`src/rtl/dzmmu_pkg.sv`:
```
// dzmmu_pkg -- shared definitions for the dzcpu memory-side responder.
//
// Contents:
//   - CPU-visible address constants for the timer, interrupt registers and HRAM
//   - interrupt bit indices inside IF / IE
//   - timer register index and address-decode target enums
//   - decode_addr(): maps a CPU address to the block that serves it
//
// Configuration macro used by the files importing this package: DZMMU_TIMER_EN
package dzmmu_pkg;

  // Timer registers occupy four consecutive bytes; their low two address
  // bits double as the register index inside dzmmu_timer.
  localparam logic [15:0] ADDR_DIV  = 16'hFF04;
  localparam logic [15:0] ADDR_TIMA = 16'hFF05;
  localparam logic [15:0] ADDR_TMA  = 16'hFF06;
  localparam logic [15:0] ADDR_TAC  = 16'hFF07;
  localparam logic [15:0] ADDR_IF   = 16'hFF0F;
  localparam logic [15:0] ADDR_IE   = 16'hFFFF;

  localparam logic [15:0] HRAM_BASE  = 16'hFF80;
  localparam logic [15:0] HRAM_LAST  = 16'hFFFE;
  localparam int          HRAM_DEPTH = 127;

  // Interrupt bit positions in IF / IE
  localparam int irq_vblank = 0;
  localparam int irq_stat   = 1;
  localparam int irq_timer  = 2;
  localparam int irq_serial = 3;
  localparam int irq_joypad = 4;

  typedef enum logic [1:0] {
    TREG_DIV  = 2'd0,
    TREG_TIMA = 2'd1,
    TREG_TMA  = 2'd2,
    TREG_TAC  = 2'd3
  } treg_e;

  typedef enum logic [2:0] {
    SEL_EXT   = 3'd0,
    SEL_TIMER = 3'd1,
    SEL_IF    = 3'd2,
    SEL_HRAM  = 3'd3,
    SEL_IE    = 3'd4
  } sel_e;

  // Anything not claimed on-chip goes to the external port.
  function automatic sel_e decode_addr(input logic [15:0] addr);
    sel_e s;
    s = SEL_EXT;
    if (addr >= ADDR_DIV && addr <= ADDR_TAC) begin
      s = SEL_TIMER;
    end else if (addr == ADDR_IF) begin
      s = SEL_IF;
    end else if (addr >= HRAM_BASE && addr <= HRAM_LAST) begin
      s = SEL_HRAM;
    end else if (addr == ADDR_IE) begin
      s = SEL_IE;
    end
    return s;
  endfunction

endpackage

```
`src/rtl/dzmmu_timer.sv`:
```
// dzmmu_timer -- DIV / TIMA / TMA / TAC timer block.
//
// A 16-bit free-running counter (DIV is its upper byte) feeds a selectable
// tap. TIMA counts falling edges of (tap & TAC[2]); on overflow it reloads
// from TMA in the same edge and pulses oOverflow.
//
// Ports:
//   iClock     in   system clock
//   iReset     in   asynchronous active-low reset
//   iWe        in   write strobe, already qualified by the timer address decode
//   iRegIdx    in   2-bit register index: 0 DIV, 1 TIMA, 2 TMA, 3 TAC
//   iData      in   write data
//   oData      out  combinational read value of the indexed register
//   oOverflow  out  high in the cycle whose rising edge reloads TIMA from TMA
//
// Instantiated by dzmmu only when DZMMU_TIMER_EN is defined.
module dzmmu_timer
  import dzmmu_pkg::*;
(
  input  logic       iClock,
  input  logic       iReset,
  input  logic       iWe,
  input  logic [1:0] iRegIdx,
  input  logic [7:0] iData,
  output logic [7:0] oData,
  output logic       oOverflow
);

  logic [15:0] r_cnt;
  logic [7:0]  r_tima;
  logic [7:0]  r_tma;
  logic [2:0]  r_tac;

  logic        w_wr_div;
  logic        w_wr_tima;
  logic        w_wr_tma;
  logic        w_wr_tac;
  logic [15:0] w_cnt_nxt;
  logic [7:0]  w_tma_nxt;
  logic [2:0]  w_tac_nxt;
  logic [7:0]  w_tima_nxt;
  logic        w_inc;
  logic        w_ovf;

  // Gated tap: the bit TIMA counts falling edges of.
  function automatic logic tap_sig(input logic [15:0] cnt, input logic [2:0] tac);
    logic t;
    case (tac[1:0])
      2'b00:   t = cnt[9];
      2'b01:   t = cnt[3];
      2'b10:   t = cnt[5];
      default: t = cnt[7];
    endcase
    return t & tac[2];
  endfunction

  always_comb begin
    w_wr_div   = iWe && (iRegIdx == TREG_DIV);
    w_wr_tima  = iWe && (iRegIdx == TREG_TIMA);
    w_wr_tma   = iWe && (iRegIdx == TREG_TMA);
    w_wr_tac   = iWe && (iRegIdx == TREG_TAC);

    w_cnt_nxt  = w_wr_div ? 16'h0000 : r_cnt + 16'd1;
    w_tac_nxt  = w_wr_tac ? iData[2:0] : r_tac;
    w_tma_nxt  = w_wr_tma ? iData : r_tma;

    // The edge is detected between the current and next register values,
    // so a DIV clear or TAC change that drops a high tap counts as a fall.
    w_inc      = tap_sig(r_cnt, r_tac) & ~tap_sig(w_cnt_nxt, w_tac_nxt);

    // A CPU write to TIMA overrides the increment and any reload with it.
    w_ovf      = w_inc && (r_tima == 8'hFF) && !w_wr_tima;

    w_tima_nxt = r_tima;
    if (w_wr_tima) begin
      w_tima_nxt = iData;
    end else if (w_ovf) begin
      w_tima_nxt = w_tma_nxt;
    end else if (w_inc) begin
      w_tima_nxt = r_tima + 8'd1;
    end
  end

  always_ff @(posedge iClock or negedge iReset) begin
    if (!iReset) begin
      r_cnt  <= 16'h0000;
      r_tima <= 8'h00;
      r_tma  <= 8'h00;
      r_tac  <= 3'b000;
    end else begin
      r_cnt  <= w_cnt_nxt;
      r_tima <= w_tima_nxt;
      r_tma  <= w_tma_nxt;
      r_tac  <= w_tac_nxt;
    end
  end

  always_comb begin
    case (iRegIdx)
      TREG_DIV:  oData = r_cnt[15:8];
      TREG_TIMA: oData = r_tima;
      TREG_TMA:  oData = r_tma;
      default:   oData = {5'b11111, r_tac};
    endcase
  end

  assign oOverflow = w_ovf;

endmodule

```
`src/rtl/dzmmu.sv`:
```
// dzmmu -- memory-side responder for the dzcpu MCU bus.
//
// Decodes every CPU address: FF04-FF07 timer, FF0F IF, FF80-FFFE HRAM,
// FFFF IE, everything else forwarded to the external port. Read data is
// registered: address in cycle N, oMCUData valid in cycle N+1.
//
// Ports:
//   iClock    in   system clock
//   iReset    in   asynchronous active-low reset
//   iMCUAddr  in   CPU address
//   iMCUData  in   CPU write data
//   iMCUwe    in   CPU write strobe (one cycle per byte)
//   oMCUData  out  registered read data
//   oExtSel   out  access targets the external port (combinational)
//   oExtAddr  out  pass-through of iMCUAddr
//   oExtData  out  pass-through of iMCUData
//   oExtWe    out  iMCUwe qualified by oExtSel
//   iExtData  in   external combinational read data
//   iIrqReq   in   one-cycle interrupt set pulses (vblank, stat, timer, serial, joypad)
//   oIF       out  interrupt flag register
//   oIE       out  interrupt enable register
//
// Configuration: define DZMMU_TIMER_EN to build the timer. Without it the
// timer addresses read 8'hFF, swallow writes, and IF[2] is set only by
// iIrqReq[2].
module dzmmu
  import dzmmu_pkg::*;
(
  input  logic        iClock,
  input  logic        iReset,
  input  logic [15:0] iMCUAddr,
  input  logic [7:0]  iMCUData,
  input  logic        iMCUwe,
  output logic [7:0]  oMCUData,
  output logic        oExtSel,
  output logic [15:0] oExtAddr,
  output logic [7:0]  oExtData,
  output logic        oExtWe,
  input  logic [7:0]  iExtData,
  input  logic [4:0]  iIrqReq,
  output logic [4:0]  oIF,
  output logic [7:0]  oIE
);

  sel_e       w_sel;
  logic [7:0] w_timer_rd;
  logic       w_timer_ovf;
  logic [6:0] w_hram_idx;
  logic [7:0] w_rd_data;
  logic [4:0] w_if_nxt;

  logic [7:0] r_mcu_data;
  logic [4:0] r_if;
  logic [7:0] r_ie;
  logic [7:0] r_hram [HRAM_DEPTH];

  assign w_sel      = decode_addr(iMCUAddr);
  // FF80..FFFE map straight onto entries 0..126 through the low 7 bits.
  assign w_hram_idx = iMCUAddr[6:0];

  assign oExtSel  = (w_sel == SEL_EXT);
  assign oExtAddr = iMCUAddr;
  assign oExtData = iMCUData;
  assign oExtWe   = iMCUwe & oExtSel;

`ifdef DZMMU_TIMER_EN
  dzmmu_timer u_timer (
    .iClock    (iClock),
    .iReset    (iReset),
    .iWe       (iMCUwe && (w_sel == SEL_TIMER)),
    .iRegIdx   (iMCUAddr[1:0]),
    .iData     (iMCUData),
    .oData     (w_timer_rd),
    .oOverflow (w_timer_ovf)
  );
`else
  assign w_timer_rd  = 8'hFF;
  assign w_timer_ovf = 1'b0;
`endif

  // Set sources are OR-ed after the write so a clearing write cannot
  // drop a request landing on the same edge.
  always_comb begin
    w_if_nxt = (iMCUwe && (w_sel == SEL_IF)) ? iMCUData[4:0] : r_if;
    w_if_nxt = w_if_nxt | iIrqReq;
    w_if_nxt[irq_timer] = w_if_nxt[irq_timer] | w_timer_ovf;
  end

  always_comb begin
    case (w_sel)
      SEL_TIMER: w_rd_data = w_timer_rd;
      SEL_IF:    w_rd_data = {3'b111, r_if};
      SEL_HRAM:  w_rd_data = r_hram[w_hram_idx];
      SEL_IE:    w_rd_data = r_ie;
      default:   w_rd_data = iExtData;
    endcase
  end

  always_ff @(posedge iClock or negedge iReset) begin
    if (!iReset) begin
      r_mcu_data <= 8'h00;
      r_if       <= 5'b00000;
      r_ie       <= 8'h00;
    end else begin
      r_mcu_data <= w_rd_data;
      r_if       <= w_if_nxt;
      if (iMCUwe && (w_sel == SEL_IE)) begin
        r_ie <= iMCUData;
      end
    end
  end

  // HRAM keeps its contents across reset.
  always_ff @(posedge iClock) begin
    if (iMCUwe && (w_sel == SEL_HRAM)) begin
      r_hram[w_hram_idx] <= iMCUData;
    end
  end

  assign oMCUData = r_mcu_data;
  assign oIF      = r_if;
  assign oIE      = r_ie;

endmodule

```
`config.mk`:
```
export PLATFORM = asap7
export DESIGN_NAME = dzmmu
export DESIGN_NICKNAME = d
export VERILOG_FILES = /design/src/rtl/dzmmu_pkg.sv /design/src/rtl/dzmmu_timer.sv /design/src/rtl/dzmmu.sv
export SDC_FILE = /design/constraint.sdc
export NUM_CORES = 1
export LEC_CHECK = 0
export BUFFER_PORTS_ARGS = -buffer_cell BUFx2_ASAP7_75t_R
export CAP_MARGIN = 5
export CELL_PAD_IN_SITES_DETAIL_PLACEMENT = 2
export CELL_PAD_IN_SITES_GLOBAL_PLACEMENT = 2
export CORE_UTILIZATION = 35
export CORNER = BC
export DETAILED_ROUTE_END_ITERATION = 8
export PLACE_DENSITY_LB_ADDON = 0.15
export SLEW_MARGIN = 20
export SYNTH_ARGS = -nofsm -noshare
export SYNTH_HDL_FRONTEND = slang
export SYNTH_SLANG_ARGS = --single-unit
```
`constraint.sdc`:
```
# times in ps, capacitances in fF
create_clock -name iClock -period 355 [get_ports iClock]
set_input_delay 17.75 -clock iClock [delete_from_list [all_inputs] [get_ports iClock]]
set_output_delay 17.75 -clock iClock [all_outputs]
set_load 3 [all_outputs]
```
`asap7_excerpts/config.mk`:
```
# Some lines of asap7/config.mk
# A value set with ?= is a default, which the design's own settings replace.
export DONT_USE_CELLS          = *x1p*_ASAP7* *xp*_ASAP7*
export DONT_USE_CELLS          += SDF* ICG*
export IO_PLACER_H             ?= M4
export IO_PLACER_V             ?= M5
export PLACE_DENSITY ?= 0.60
export MIN_ROUTING_LAYER       ?= M2
export MIN_CLK_ROUTING_LAYER   ?= M4
export MAX_ROUTING_LAYER       ?= M7
```
`asap7_excerpts/tech.lef`:
```
# Some lines of asap7/lef/asap7_tech_1x_201209.lef
LAYER M2
  TYPE ROUTING ;
  DIRECTION HORIZONTAL ;
  WIDTH 0.018 ;
  PITCH 0.045 0.036 ;
END M2
LAYER M3
  TYPE ROUTING ;
  DIRECTION VERTICAL ;
  PITCH 0.036 ;
  WIDTH 0.018 ;
END M3
LAYER M4
  TYPE ROUTING ;
  DIRECTION HORIZONTAL ;
  PITCH 0.048 ;
  WIDTH 0.024 ;
END M4
LAYER M5
  TYPE ROUTING ;
  DIRECTION VERTICAL ;
  PITCH 0.048 ;
  WIDTH 0.024 ;
END M5
LAYER M6
  TYPE ROUTING ;
  DIRECTION HORIZONTAL ;
  PITCH 0.064 ;
  WIDTH 0.032 ;
END M6
LAYER M7
  TYPE ROUTING ;
  DIRECTION VERTICAL ;
  PITCH 0.064 ;
  WIDTH 0.032 ;
  TYPE ROUTING ;
  DIRECTION VERTICAL ;
END M7
# Some lines of asap7/lef/asap7sc7p5t_28_R_1x_220121a.lef
SITE asap7sc7p5t
  CLASS CORE ;
  SIZE 0.054 BY 0.270 ;
END asap7sc7p5t
```
`asap7_excerpts/setRC.tcl`:
```
# Some lines of asap7/setRC.tcl
# Resistance in kohm and capacitance in fF, per um of wire. Final timing uses extracted values instead.
set_layer_rc -layer M2 -resistance 4.62311E-02 -capacitance 1.84542E-01
set_layer_rc -layer M3 -resistance 3.63251E-02 -capacitance 1.53955E-01
set_layer_rc -layer M4 -resistance 2.03083E-02 -capacitance 1.89434E-01
set_layer_rc -layer M5 -resistance 1.93005E-02 -capacitance 1.71593E-01
set_layer_rc -layer M6 -resistance 1.18619E-02 -capacitance 1.76146E-01
set_layer_rc -layer M7 -resistance 1.25311E-02 -capacitance 1.47030E-01
set_wire_rc -signal -resistance 3.23151E-02 -capacitance 1.73323E-01
set_wire_rc -clock -resistance 5.13971E-02 -capacitance 1.44549E-01
```
`asap7_excerpts/cells.lib`:
```
/* Parts of the Liberty data used for synthesis and timing (excerpt, values as in the source). It
   holds, for a selection of cell families, the type with the most total area after synthesis of the
   first run. It also covers part of the worst setup path after layout of the first run. Some of
   that path's arcs have their delay table, in full. All files have the units and conditions of the
   first. Everything else is left out. */
/* asap7/lib/NLDM/asap7sc7p5t_AO_RVT_FF_nldm_211120.lib.gz */
library (asap7sc7p5t_AO_RVT_FF_nldm_211120) {
  delay_model : table_lookup;
  capacitive_load_unit (1,ff);
  leakage_power_unit : "1pW";
  time_unit : "1ps";
  voltage_unit : "1V";
  input_threshold_pct_fall : 50;
  input_threshold_pct_rise : 50;
  nom_temperature : 0;
  nom_voltage : 0.77;
  output_threshold_pct_fall : 50;
  output_threshold_pct_rise : 50;
  slew_lower_threshold_pct_fall : 10;
  slew_lower_threshold_pct_rise : 10;
  slew_upper_threshold_pct_fall : 90;
  slew_upper_threshold_pct_rise : 90;
  operating_conditions (PVT_0P77V_0C) {
    process : 1;
    temperature : 0;
    voltage : 0.77;
  }
  cell (AO21x1_ASAP7_75t_R) {
    area : 0.08748;
    leakage_power () {
      value : 82.0151;
    }
    pin (Y) {
      direction : output;
      function : "(A1 * A2) + (B)";
    }
    pin (A1) {
      direction : input;
      capacitance : 0.620008;
    }
    pin (A2) {
      direction : input;
      capacitance : 0.634173;
    }
    pin (B) {
      direction : input;
      capacitance : 0.634463;
    }
  }
}
/* asap7/lib/NLDM/asap7sc7p5t_INVBUF_RVT_FF_nldm_220122.lib.gz */
library (asap7sc7p5t_INVBUF_RVT_FF_nldm_211120) {
  cell (BUFx2_ASAP7_75t_R) {
    area : 0.0729;
    leakage_power () {
      value : 86.9786;
    }
    pin (Y) {
      direction : output;
      function : "A";
    }
    pin (A) {
      direction : input;
      capacitance : 0.577042;
    }
  }
}
/* asap7/lib/NLDM/asap7sc7p5t_OA_RVT_FF_nldm_211120.lib.gz */
library (asap7sc7p5t_OA_RVT_FF_nldm_211120) {
  lu_table_template (delay_template_7x7_x1) {
    variable_1 : input_net_transition;
    variable_2 : total_output_net_capacitance;
  }
  cell (OA211x2_ASAP7_75t_R) {
    area : 0.11664;
    pin (Y) {
      direction : output;
      function : "(A1 * B * C) + (A2 * B * C)";
      timing () {
        related_pin : "A2";
        timing_sense : positive_unate;
        timing_type : combinational;
        cell_fall (delay_template_7x7_x1) {
          index_1 ("5, 10, 20, 40, 80, 160, 320");
          index_2 ("1.44, 2.88, 5.76, 11.52, 23.04, 46.08, 92.16");
          values ( \
            "22.2619, 25.0591, 29.6048, 37.3094, 51.3001, 78.3218, 131.979", \
            "23.5575, 26.3436, 30.8953, 38.6125, 52.609, 79.6357, 133.335", \
            "26.6167, 29.4031, 33.9049, 41.622, 55.6125, 82.6471, 136.315", \
            "32.2548, 35.0184, 39.5436, 47.3294, 61.2242, 88.2751, 141.917", \
            "40.6716, 43.6046, 48.3554, 56.2732, 70.4795, 97.5142, 151.143", \
            "52.8442, 56.0481, 61.1071, 69.2472, 83.2346, 110.642, 164.012", \
            "70.808, 74.3536, 79.8881, 88.4913, 102.952, 129.892, 183.625" \
          );
        }
      }
    }
    pin (A1) {
      direction : input;
      capacitance : 0.541166;
    }
    pin (A2) {
      direction : input;
      capacitance : 0.570419;
    }
    pin (B) {
      direction : input;
      capacitance : 0.437017;
    }
    pin (C) {
      direction : input;
      capacitance : 0.447261;
    }
  }
  cell (OA21x2_ASAP7_75t_R) {
    area : 0.10206;
    leakage_power () {
      value : 118.393;
    }
    pin (Y) {
      direction : output;
      function : "(A1 * B) + (A2 * B)";
    }
    pin (A1) {
      direction : input;
      capacitance : 0.618357;
    }
    pin (A2) {
      direction : input;
      capacitance : 0.64849;
    }
    pin (B) {
      direction : input;
      capacitance : 0.636321;
    }
  }
}
/* asap7/lib/NLDM/asap7sc7p5t_SIMPLE_RVT_FF_nldm_211120.lib.gz */
library (asap7sc7p5t_SIMPLE_RVT_FF_nldm_250407) {
  lu_table_template (delay_template_7x7) {
    variable_1 : input_net_transition;
    variable_2 : total_output_net_capacitance;
  }
  cell (NAND2x1_ASAP7_75t_R) {
    area : 0.08748;
    cell_leakage_power : 73.0228;
    leakage_power () {
      value : 73.0228;
    }
    pin (Y) {
      direction : output;
      function : "(!A) + (!B)";
    }
    pin (A) {
      direction : input;
      capacitance : 1.07898;
    }
    pin (B) {
      direction : input;
      capacitance : 1.08055;
    }
  }
  cell (OR4x1_ASAP7_75t_R) {
    area : 0.10206;
    pin (Y) {
      direction : output;
      function : "(A) + (B) + (C) + (D)";
      timing () {
        related_pin : "B";
        timing_sense : positive_unate;
        timing_type : combinational;
        cell_fall (delay_template_7x7) {
          index_1 ("5, 10, 20, 40, 80, 160, 320");
          index_2 ("0.72, 1.44, 2.88, 5.76, 11.52, 23.04, 46.08");
          values ( \
            "23.7375, 26.6206, 31.3224, 39.2383, 53.3601, 80.29, 133.599", \
            "24.6858, 27.5613, 32.2623, 40.1823, 54.3012, 81.2437, 134.549", \
            "26.8262, 29.6945, 34.3977, 42.3257, 56.4516, 83.3903, 136.705", \
            "30.6761, 33.656, 38.4304, 46.4657, 60.6175, 87.5741, 140.866", \
            "36.7553, 39.7957, 44.6894, 52.8877, 67.3359, 94.4555, 147.783", \
            "47.0093, 50.2154, 55.2873, 63.6032, 78.1147, 105.36, 159.013", \
            "63.9752, 67.4709, 72.9623, 81.5975, 96.3486, 123.581, 177.147" \
          );
        }
      }
    }
    pin (A) {
      direction : input;
      capacitance : 0.65693;
    }
    pin (B) {
      direction : input;
      capacitance : 0.613645;
    }
    pin (C) {
      direction : input;
      capacitance : 0.612334;
    }
    pin (D) {
      direction : input;
      capacitance : 0.630443;
    }
  }
}
/* asap7/lib/NLDM/asap7sc7p5t_SEQ_RVT_FF_nldm_220123.lib */
library (asap7sc7p5t_SEQ_RVT_FF_nldm_220123) {
  cell (DFFHQNx1_ASAP7_75t_R) {
    area : 0.2916;
    leakage_power () {
      value : 150.698;
    }
    pin (QN) {
      direction : output;
      function : "IQN";
    }
    pin (CLK) {
      direction : input;
      capacitance : 0.52201;
    }
    pin (D) {
      direction : input;
      capacitance : 0.62135;
    }
    ff (IQN,IQNN) {
      clocked_on : "CLK";
      next_state : "!D";
    }
  }
}
```
# --- Yosys cells after proc, flatten, opt, wreduce, memory -nomap -nowiden ---
# Memory sizes are Yosys's and may differ from the RTL's.
# Cells that the tools add are included.
word_totals:
  ramBits: 1016
  mem_bits_ro: 0
  output_inout_bits: 47
  latch_bits: 0
  in_bits: 40
  elab_cells: 30
  reg_bits: 21
  memories: 1
mem_list:
  columns: ["name", "words", "word_bits", "read_ports", "rd_ports_with_merged_regs", "write_ports", "line", "source"]
  rows:
  - ["r_hram", 127, 8, 1, 0, 1, "dzmmu.sv:55", "logic [7:0] r_hram [HRAM_DEPTH];"]
op_classes:
  reduce_logical: 6
  n_eq_ne: 6
  shift: 0
  n_addsub: 0
  bitwise_logic: 2
  mux: 8
  multipliers: 0
  div: 0
  order_cmp: 4
ops:
  columns: ["cell", "count"]
  rows:
  - ["16-bit == test, second input constant", 2]
  - ["16-bit >= comparator, second input constant", 2]
  - ["16-bit <= comparator, second input constant", 2]
  - ["8-bit case mux with 4 select lines", 1]
  - ["3-bit 2-to-1 mux", 4]
  - ["3-bit by 2-bit == test with 1-bit output, second input constant", 2]
  - ["1-bit logical AND", 5]
  - ["5-bit 2-to-1 mux", 1]
  - ["5-bit OR", 1]
  - ["3-bit by 1-bit == test with 1-bit output, second input constant", 1]
  - ["3-bit == test, second input constant", 1]
  - ["3-bit logical NOT", 1]
  - ["1-bit 2-to-1 mux", 2]
  - ["1-bit bitwise AND", 1]

# --- Logic depth before layout (Yosys ltp) ---
# Gate-level depths: netlist of the first run.
logic_depth:
  word_depth: 9
  mapped_depth: 13
  mapped_depth_nobuf: 8

# --- Worst setup path after synthesis of the first run ---
# OpenSTA, ideal clock, no wires.
synth_timing:
  kind: "in2reg"
  startpoint: "input port iMCUAddr[15]"
  endpoint: "memory r_hram[3][4]"
  arrival_time_ps: 230.5
  cell_stages: 12
  setup_time_ps: 15.1
  required_ps: 339.9
  setup_slack_ps: 109.4
  path_buffers: 5
  path_cell_list: "AND4x1 AND3x1 BUFx6f AND3x1 BUFx6f NAND2x2 BUFx3 OR3x1 BUFx3 BUFx3 NAND2x1 OA21x2"
synth_between:
  elab_chain_cells: 9
  word_cells_on_any_way: 16
  cone_classes: "order compare (4); eq/ne (3); mux (6); reduce/logical (3)"
synth_rtl:
  columns: ["item", "line", "source"]
  rows:
  - ["start: declaration", "dzmmu.sv:31", "input logic [15:0] iMCUAddr,"]
  - ["16-bit >= comparator (tied with other cells)", "dzmmu_pkg.sv:55", "end else if (addr >= HRAM_BASE && addr <= HRAM_LAST) begin"]
  - ["1-bit logical AND / 3-bit 2-to-1 mux (equally long branches)", "dzmmu_pkg.sv:55, dzmmu_pkg.sv:57", null]
  - ["3-bit 2-to-1 mux", "dzmmu_pkg.sv:55", null]
  - ["3-bit 2-to-1 mux", "dzmmu_pkg.sv:53", "end else if (addr == ADDR_IF) begin"]
  - ["3-bit 2-to-1 mux (*)", "dzmmu_pkg.sv:51", "if (addr >= ADDR_DIV && addr <= ADDR_TAC) begin"]
  - ["3-bit by 2-bit == test with 1-bit output (*)", "dzmmu.sv:115", "if (iMCUwe && (w_sel == SEL_HRAM)) begin"]
  - ["1-bit logical AND (*)", "dzmmu.sv:115", null]
  - ["1-bit 2-to-1 mux (*)", "dzmmu.sv:115", null]
  - ["1-bit 2-to-1 mux (implied by the code) (*)", "dzmmu.sv:116", "r_hram[w_hram_idx] <= iMCUData;"]
  - ["end: declaration", "dzmmu.sv:55", null]
# Mark *: on every way between the ends. The rest lies on a longest branch, timed or not.

# --- Worst setup path after layout of the first run ---
layout_timing:
  startpoint: "input port iMCUAddr[0]"
  endpoint: "register r_mcu_data[4] (netlist: oMCUData[4])"
layout_between:
  elab_chain_cells: 7
  word_cells_on_any_way: 18
  cone_classes: "order compare (4); eq/ne (6); mux (5); reduce/logical (2); memory (1)"
layout_rtl:
  columns: ["item", "line", "source"]
  rows:
  - ["16-bit >= comparator (tied with other cells)", "dzmmu_pkg.sv:55", null]
  - ["1-bit logical AND / 3-bit 2-to-1 mux (equally long branches)", "dzmmu_pkg.sv:55, dzmmu_pkg.sv:57", null]
  - ["3-bit 2-to-1 mux", "dzmmu_pkg.sv:55", null]
  - ["3-bit 2-to-1 mux", "dzmmu_pkg.sv:53", null]
  - ["3-bit 2-to-1 mux", "dzmmu_pkg.sv:51", null]
  - ["3-bit == test (tied with other cells)", "dzmmu.sv:90", "case (w_sel)"]
  - ["8-bit case mux with 4 select lines (*)", "dzmmu.sv:90", null]
  - ["via w_rd_data[4]", "dzmmu.sv:49", "logic [7:0] w_rd_data;"]
  - ["end signal: assignment", "dzmmu.sv:105", "r_mcu_data <= w_rd_data;"]
  - ["end: declaration", "dzmmu.sv:52", "logic [7:0] r_mcu_data;"]
# Mark *: on every way through the listed nets, which the timed path passes. The rest lies on a longest branch.
# A chain may end at the register's enable or synchronous reset.

# --- The excerpt's cells in the synthesized netlist of the first run ---
synth_cells_by_type:
  columns: ["cell_type", "count", "area_um2"]
  rows:
  - ["DFFHQNx1", 1016, 296.266]
  - ["OA21x2", 1057, 107.877]
  - ["NAND2x1", 932, 81.531]
  - ["AO21x1", 684, 59.836]
  - ["BUFx2", 414, 30.181]
  - ["OA211x2", 189, 22.045]
  - ["OR4x1", 33, 3.368]
  - ["other types (35)", 1218, 117.515]
  - ["total", 5543, 718.619]

# --- Cell delays on the worst setup path of the routed design of the first run ---
# With extracted wires. A load is pins plus wire; the timer also models wire resistance, so a delay can differ from the table's value at that load.
layout_launch:
  kind: "in2reg"
  input_arrival_ps: 17.8
layout_arcs:
  columns: ["cell_type", "pins", "edge_in_out", "input_wire_delay_ps", "input_transition_ps", "fanout", "load_cap_fF", "arc_delay_ps", "out_arrival_ps"]
  rows:
  - ["BUFx8", "A -> Y", "fall -> fall", 0.1, 0.4, 25, 47.64, 23.6, 41.5]
  - ["BUFx6f", "A -> Y", "fall -> fall", 16.7, 65.6, 10, 11.93, 27.1, 85.3]
  - ["BUFx16f", "A -> Y", "fall -> fall", 5.5, 24.3, 53, 51.79, 20.7, 111.5]
  - ["OA211x2", "A2 -> Y", "fall -> fall", 55.4, 174.9, 1, 0.67, 52.8, 219.6]
  - ["AO21x1", "B -> Y", "fall -> fall", 0.0, 12.9, 1, 2.01, 20.2, 239.9]
  - ["AO22x1", "A1 -> Y", "fall -> fall", 0.7, 15.4, 1, 1.34, 22.7, 263.2]
  - ["AO221x1", "C -> Y", "fall -> fall", 0.2, 13.0, 1, 1.76, 26.2, 289.7]
  - ["OA21x2", "A1 -> Y", "fall -> fall", 0.3, 15.3, 1, 4.91, 23.8, 313.8]
  - ["OR4x1", "B -> Y", "fall -> fall", 1.9, 19.1, 1, 2.42, 32.4, 348.1]
  - ["OA222x2", "C2 -> Y", "fall -> fall", 0.7, 19.9, 1, 0.71, 25.2, 374.0]
  - ["BUFx2", "A -> Y", "fall -> fall", 0.1, 8.1, 1, 0.80, 13.4, 387.4]
layout_path_end:
  arrival_time_ps: 387.5
  required_ps: 424.5
  setup_slack_ps: 37.0

==> reports/qor.yml, run 1 <==
sta:
  fin_crit_ps: 318.0
  fin_setup_tns_ps: 0
  grt_setup_unrepaired: "false"
  setup_viol: 0
  worstMarginPinSlew_ps: 241.9
  layout_setup_ws_ps: 36.96
  finalHoldViolCount: 0
  skew_ps: 14.06
  slew_violations: 0
  fmax_mhz: 3144
  fin_crit_sh_pct: 89.59
  relSlewSlack_pct: 24.39
clock_tree:
  cts_buffers: 57
  cts.sinks: 1037
  hold_buffers: 100
  ctsResizeCount: 0
  cts_max_path_buffers: 3
  cts_tree: "done"
  cts_setup_buffers: 0
  htree_levels: 2
  clkTransAtPathRegs_ps: 17
  root_buffer: "BUFx16f"
  clk-insertion-delay-late_ps: 86
worst_hold_path:
  min_path_type: "in2reg"
  min_path_cells: 2
die:
  core_mm2: 0.002040
  fp.dieW_um: 47.31
  initial_core_util_pct: 35.22
  pin_count: 87
  die_area_mm2: 0.002238
  num_rows: 167
  die_h_um: 47.31
detailed_routing:
  drt-vias-per-instance: 8.753
  post_drt_wl_per_cell_um: 3.847
  drc: 0
  totalWireLength_mm: 22.78
  final_antenna_net_count: 0
  drt_iter0_drc: 1043
  vias: 51840
  drtPass1Iterations: 4
place:
  place_worst_setup_slack_ps: 22.22
  place_congestion: 0.5744
  placed_area_um2: 715.3
  dp.final_hpwl_mm: 14.92
  placement.io_buffers: 86
synth:
  yosysTopAreaCellShare_pct: 41.23
  yosys.area.top_type: "DFFHQNx1"
  ys_top_cells_by_area: "DFFHQNx1 (41%), OA21x2 (15%), NAND2x1 (11%)"
  synth_area_um2: 718.6
  synth-seq-cells: 1037
  yosysWarnings: 1
  synth_area_per_cell_um2: 0.1296
  syn-instance-count: 5543
  ys_types: 42
  synth-seq-area-share_pct: 42.33
finish:
  seqCellArea_um2: 304.2
  postLayoutCellArea_um2: 755.0
  syn_to_final_growth_pct: 5.056
  diodes: 0
  final_cell_mix: "OA21x2 (1057), DFFHQNx1 (1016), NAND2x1 (931), AO21x1 (684), INVx1 (360)"
  num-fill-cells: 11450
  layout_commonest_cell: "OA21x2"
  nNetsFinal: 5502
  drive_gt1_share_pct: 36.34
  multi_input_area_um2: 352.9
worst_setup_path:
  crit_type: "in2reg"
  start_kind: "primary input"
  end_kind: "flip-flop"
  cp_data_arrival_time_ps: 388
  reg2reg_depth: 9
  required_ps: 424
  critPathMaxFanout: 53
pwr:
  vdd_drop_max_uv: 6073
  p_per_area_mw_per_mm2: 12470
  power.total_mw: 9.415
  leakage_nw: 536.2
outcome:
  status: "finished clean"
grt:
  grt_pass1_wl_mm: 31.83
  grt_max_degree: 68
  grt_overflow: 0
  grt_util_all_layers_pct: 11.76
  m3_usage_pct: 24.50
  grt_pass1_vias: 46220
  grt_use_m4_pct: 1.912
  grt-busiest-layer: "M2"
  use_m2_pct: 29.38
flow_run:
  cap_violations: 0
## registers in the layout (all words and copies together) (netlist names)
signal	flops
oMCUData	8
oIF	5
oIE	8
r_hram	1016
## layout make-up
cell class	count	area share, %
Sequential cell	1037	40.30
Inverter	363	2.113
Multi-Input combinational cell	3581	46.75
Tap cell	418	1.615
Clock buffer	88	3.946
Tie cell	21	0.1217
Clock inverter	13	0.2974
Timing Repair Buffer	401	4.861
## cells in the mapped netlist (all sizes together)
master and n:
TIEHI 1, AOI22 1, AO31 5, OR4 33
AO22 33, AO221 49, OA222 9, OA21 1057
AO222 1, AND2 59, OR3 79, OA33 72
AOI21 9, OAI21 8, OA31 2, DFFASRHQN 21
NOR2 174, OA211 189, AOI211 1, AND3 42
DFFHQN 1016, AO21 684, OAI22 27, NAND2 985
AO32 1, OA22 24, OR5 1, INV 363
AND4 22, OR2 14, BUF 561
## path summary, 6_finish.rpt
kind,start,end,slack (ps)
min in group asynchronous,iReset,oMCUData[3],24
min,iMCUData[0],r_hram[116][0],8
max,iMCUAddr[0],oMCUData[4],37
max in group asynchronous,iReset,oMCUData[5],276
min reg2reg,r_hram[43][5],r_hram[43][5],45
max reg2reg,r_hram[27][4],oMCUData[4],86
## kinds of logic after synthesis
family | Yosys count | share of synthesized area [%]
compound gates | 2172 | 31.30
simple gates | 1409 | 17.80
flops | 1037 | 42.33
buf+inv | 924 | 8.556
other cells | 1 | 0.006087
## critical path, stage by stage
cell and delay [ps]:
BUFx8 24, BUFx6f 27, BUFx16f 21, OA211x2 53, AO21x1 20, AO22x1 23, AO221x1 26, OA21x2 24
OR4x1 32, OA222x2 25, BUFx2 13
## layer usage
| metal | routed length, µm | share of wire [%] | vias up |
|---|---|---|---|
| M3 | 11140 | 49 | 2050 |
| M4 | 1314 | 5.8 | 232 |
| M1 | - | - | 18600 |
| M2 | 10040 | 44 | 30960 |
| M6 | 0 | 0 | 0 |
| M5 | 293 | 1.3 | 0 |
| M7 | 0 | 0 | - |
## stage by stage
| stage | std cells | hold slack (ps) | utilization, % |
|---|---|---|---|
| 2_1_floorplan | 5563 | 0.8465 | - |
| 3_3_place_gp | 5720 | 31.69 | 35.06 |
| 3_5_place_dp | 5720 | 31.26 | 35.06 |
| 4_1_cts | 5921 | 0.3821 | 36.98 |
| 5_1_grt | 5922 | 5.070 | 37.00 |
| 6_report | 5922 | 8.442 | 37.00 |
## power by group
part | switching [mW] | internal [mW] | leakage (nW)
Combinational | 0.492 | 0.320 | 363
Clock | 1.71 | 2.53 | 31.5
Sequential | 0.00266 | 4.37 | 141
Note: power is estimated with default switching activity, not from simulation.
==> run 2: changes to the inputs <==
Settings changed: CTS_BUF_LIST set to BUFx8_ASAP7_75t_R.
==> run 2 against run 1 <==
Compared with the run above:
- utilization rose by 0.14 points
- non-clock buffer count grew 22
- largest power group unchanged
- hold slack improved by 6.3 ps
- wire length rose by 0.95%
- flip-flop and latch count unchanged
- final area rose by 0.38%
- die area is the same
- register-to-register slack got worse by 5 ps
==> reports/qor.yml, run 2 (same netlist as run 1, synthesis figures left out) <==
finish:
  multi_input_area_um2: 352.9  # unchanged
  postLayoutCellArea_um2: 757.8  # was 755.0 µm²
  syn_to_final_growth_pct: 5.456  # was 5.056%
  final_cells: 6078  # was 5922
  diodes: 0  # unchanged
  nNetsFinal: 5600  # was 5502
  num-fill-cells: 11640  # was 11450
  final_cell_mix: "OA21x2 (1057), DFFHQNx1 (1016), NAND2x1 (931), AO21x1 (684), INVx1 (412)"  # was OA21x2 (1057), DFFHQNx1 (1016), NAND2x1 (931), AO21x1 (684), INVx1 (360)
  drive_gt1_share_pct: 37.17  # was 36.34%
  largest_reg_flops: 1016  # unchanged
  seqCellArea_um2: 304.2  # unchanged
  layout_commonest_cell: "OA21x2"  # unchanged
  regMostFlops: "r_hram"  # unchanged
worst_hold_path:
  min_path_cells: 4  # was 2
  min_to: "r_hram[35][7]"  # was r_hram[116][0]
  min_path_type: "in2reg"  # unchanged
  min_from: "iMCUData[7]"  # was iMCUData[0]
clock_tree:
  htree_levels: 4  # was 2
  cts_tree: "done"  # unchanged
  cts_max_path_buffers: 3  # unchanged
  cts_setup_buffers: 0  # unchanged
  cts.sinks: 1037  # unchanged
  cts_buffers: 133  # was 57
  clk-insertion-delay-late_ps: 87  # was 86 ps
  root_buffer: "BUFx8"  # was BUFx16f
  clkTransAtPathRegs_ps: 12  # was 17 ps
sta:
  fin_crit_ps: 312.9  # was 318.0 ps
  finalHoldViolCount: 0  # unchanged
  grt_setup_unrepaired: "false"  # unchanged
  worstMarginPinSlew_ps: 253.6  # was 241.9 ps
  fmax_mhz: 3196  # was 3144 MHz
  hold_ws_ps: 14.73  # was 8.442 ps
  fin_crit_sh_pct: 88.13  # was 89.59%
  fin_setup_tns_ps: 0  # unchanged
  slew_violations: 0  # unchanged
  skew_ps: 7.614  # was 14.06 ps
  relSlewSlack_pct: 20.75  # was 24.39%
  setup_viol: 0  # unchanged
worst_setup_path:
  reg2reg_depth: 10  # was 9
  critPathMaxFanout: 57  # was 53
  r2r_end: "oMCUData[4]"  # unchanged
  crit_type: "in2reg"  # unchanged
  cp_data_arrival_time_ps: 391  # was 388 ps
  r2r_start: "r_hram[27][4]"  # unchanged
  end_kind: "flip-flop"  # unchanged
  required_ps: 433  # was 424 ps
  r2r_slack_ps: 81  # was 86 ps
  start_kind: "primary input"  # unchanged
detailed_routing:
  post_drt_wl_per_cell_um: 3.784  # was 3.847 µm
  totalWireLength_mm: 23.00  # was 22.78 mm
  drt-vias-per-instance: 8.690  # was 8.753
  drt_iter0_drc: 1195  # was 1043
  vias: 52820  # was 51840
  drc: 0  # unchanged
  drtPass1Iterations: 4  # unchanged
  final_antenna_net_count: 0  # unchanged
flow_run:
  cap_violations: 0  # unchanged
pwr:
  leakage_nw: 533.4  # was 536.2 nW
  p_clk_share_pct: 42.9  # was 45.0%
  p_int_mw: 6.882  # was 7.212 mW
  switchingPower_mw: 2.224  # was 2.202 mW
  swShare_pct: 24.43  # was 23.39%
  p_per_area_mw_per_mm2: 12020  # was 12470 mW/mm²
  p_comb_share_pct: 9.0  # was 8.6%
  vdd_drop_max_uv: 3285  # was 6073 µV
  p_seq_share_pct: 48.1  # was 46.4%
  power.total_mw: 9.107  # was 9.415 mW
die:
  num_rows: 167  # unchanged
  fp.dieW_um: 47.31  # unchanged
  die_h_um: 47.31  # unchanged
  core_mm2: 0.002040  # unchanged
  die_area_mm2: 0.002238  # unchanged
  initial_core_util_pct: 35.22  # unchanged
  pin_count: 87  # unchanged
place:
  dp.final_hpwl_mm: 14.92  # unchanged
  placed_area_um2: 715.3  # unchanged
  place_congestion: 0.5744  # unchanged
  dp_cells: 5720  # unchanged
  placement.io_buffers: 86  # unchanged
outcome:
  status: "finished clean"  # unchanged
grt:
  grt_pass1_vias: 47050  # was 46220
  grt_util_all_layers_pct: 11.94  # was 11.76%
  grt_pass1_wl_mm: 32.16  # was 31.83 mm
  grt_max_degree: 68  # unchanged
  grt_overflow: 0  # unchanged
[run 2: changes by cell type in the layout (fill, tap and decap cells not counted), moves of 8 or more]
cell	previous run	this run
BUFx2	185	196
BUFx12	8	0
BUFx8	1	169
INVx1	360	412
BUFx24	56	0
BUFx4f	10	0
[run 2: worst max path at each step]
stage	from	end	slack (ps)	depth (start not counted)
final	iMCUAddr[0]	oMCUData[4]	42	12
after detailed placement	iMCUAddr[2]	oMCUData[6]	22	10
after global placement	iMCUAddr[1]	oMCUData[7]	20	11
after global routing	iMCUAddr[0]	oMCUData[4]	49	12
after CTS	r_hram[27][4]	oMCUData[4]	84	10
after floorplan	iMCUAddr[15]	r_hram[3][4]	109	12
[run 2: repair_timing]
item / in CTS / in global routing
hold buffers: 118 / 2
endpoints found under the hold margin: 242 / 27
resized for setup: 0 / 0
[run 2: power by group through the flow]
| stage | clock [mW] | combinational (mW) | sequential (mW) |
|---|---|---|---|
| final | 3.91 | 0.819 | 4.38 |
| after global routing | 4.09 | 0.845 | 4.38 |
| after CTS | 3.95 | 0.811 | 4.38 |
| after detailed placement | 0 | 0.781 | 4.53 |
| after global placement | 0 | 0.781 | 4.53 |
| after floorplan | 0 | 0.586 | 4.52 |
[run 2: critical path, cell delays in order]
cell and delay, ps:
BUFx8 23, BUFx6f 27, BUFx16f 20, OA211x2 52, AO21x1 20, AO22x1 23
AO221x1 26, OA21x2 23, OR4x1 32, OA222x2 25, BUFx2 14, BUFx2 12
[run 2: layer usage]
layer	share of wire, %	routed length [µm]	track usage, %
M2	44	10080	29.48
M3	48	11110	24.41
M4	6.2	1416	2.351
M5	1.7	398	1.758
M6	0	0	0
M7	0	0	0
[run 2: layout make-up]
| type | count | area share, % |
|---|---|---|
| clock inverter | 67 | 0.4502 |
| tap | 418 | 1.608 |
| inverter | 363 | 2.105 |
| sequential | 1037 | 40.14 |
| multi-input combinational | 3581 | 46.57 |
| clock buffer | 168 | 3.879 |
| tie | 21 | 0.1212 |
| timing repair buffer | 423 | 5.120 |
[run 2: through the flow]
stage	setup slack, ps	util (%)
floorplan	109.4	-
global placement	19.97	35.06
detailed placement	22.22	35.06
CTS	84.36	37.09
global route	49.00	37.14
finish	42.14	37.14
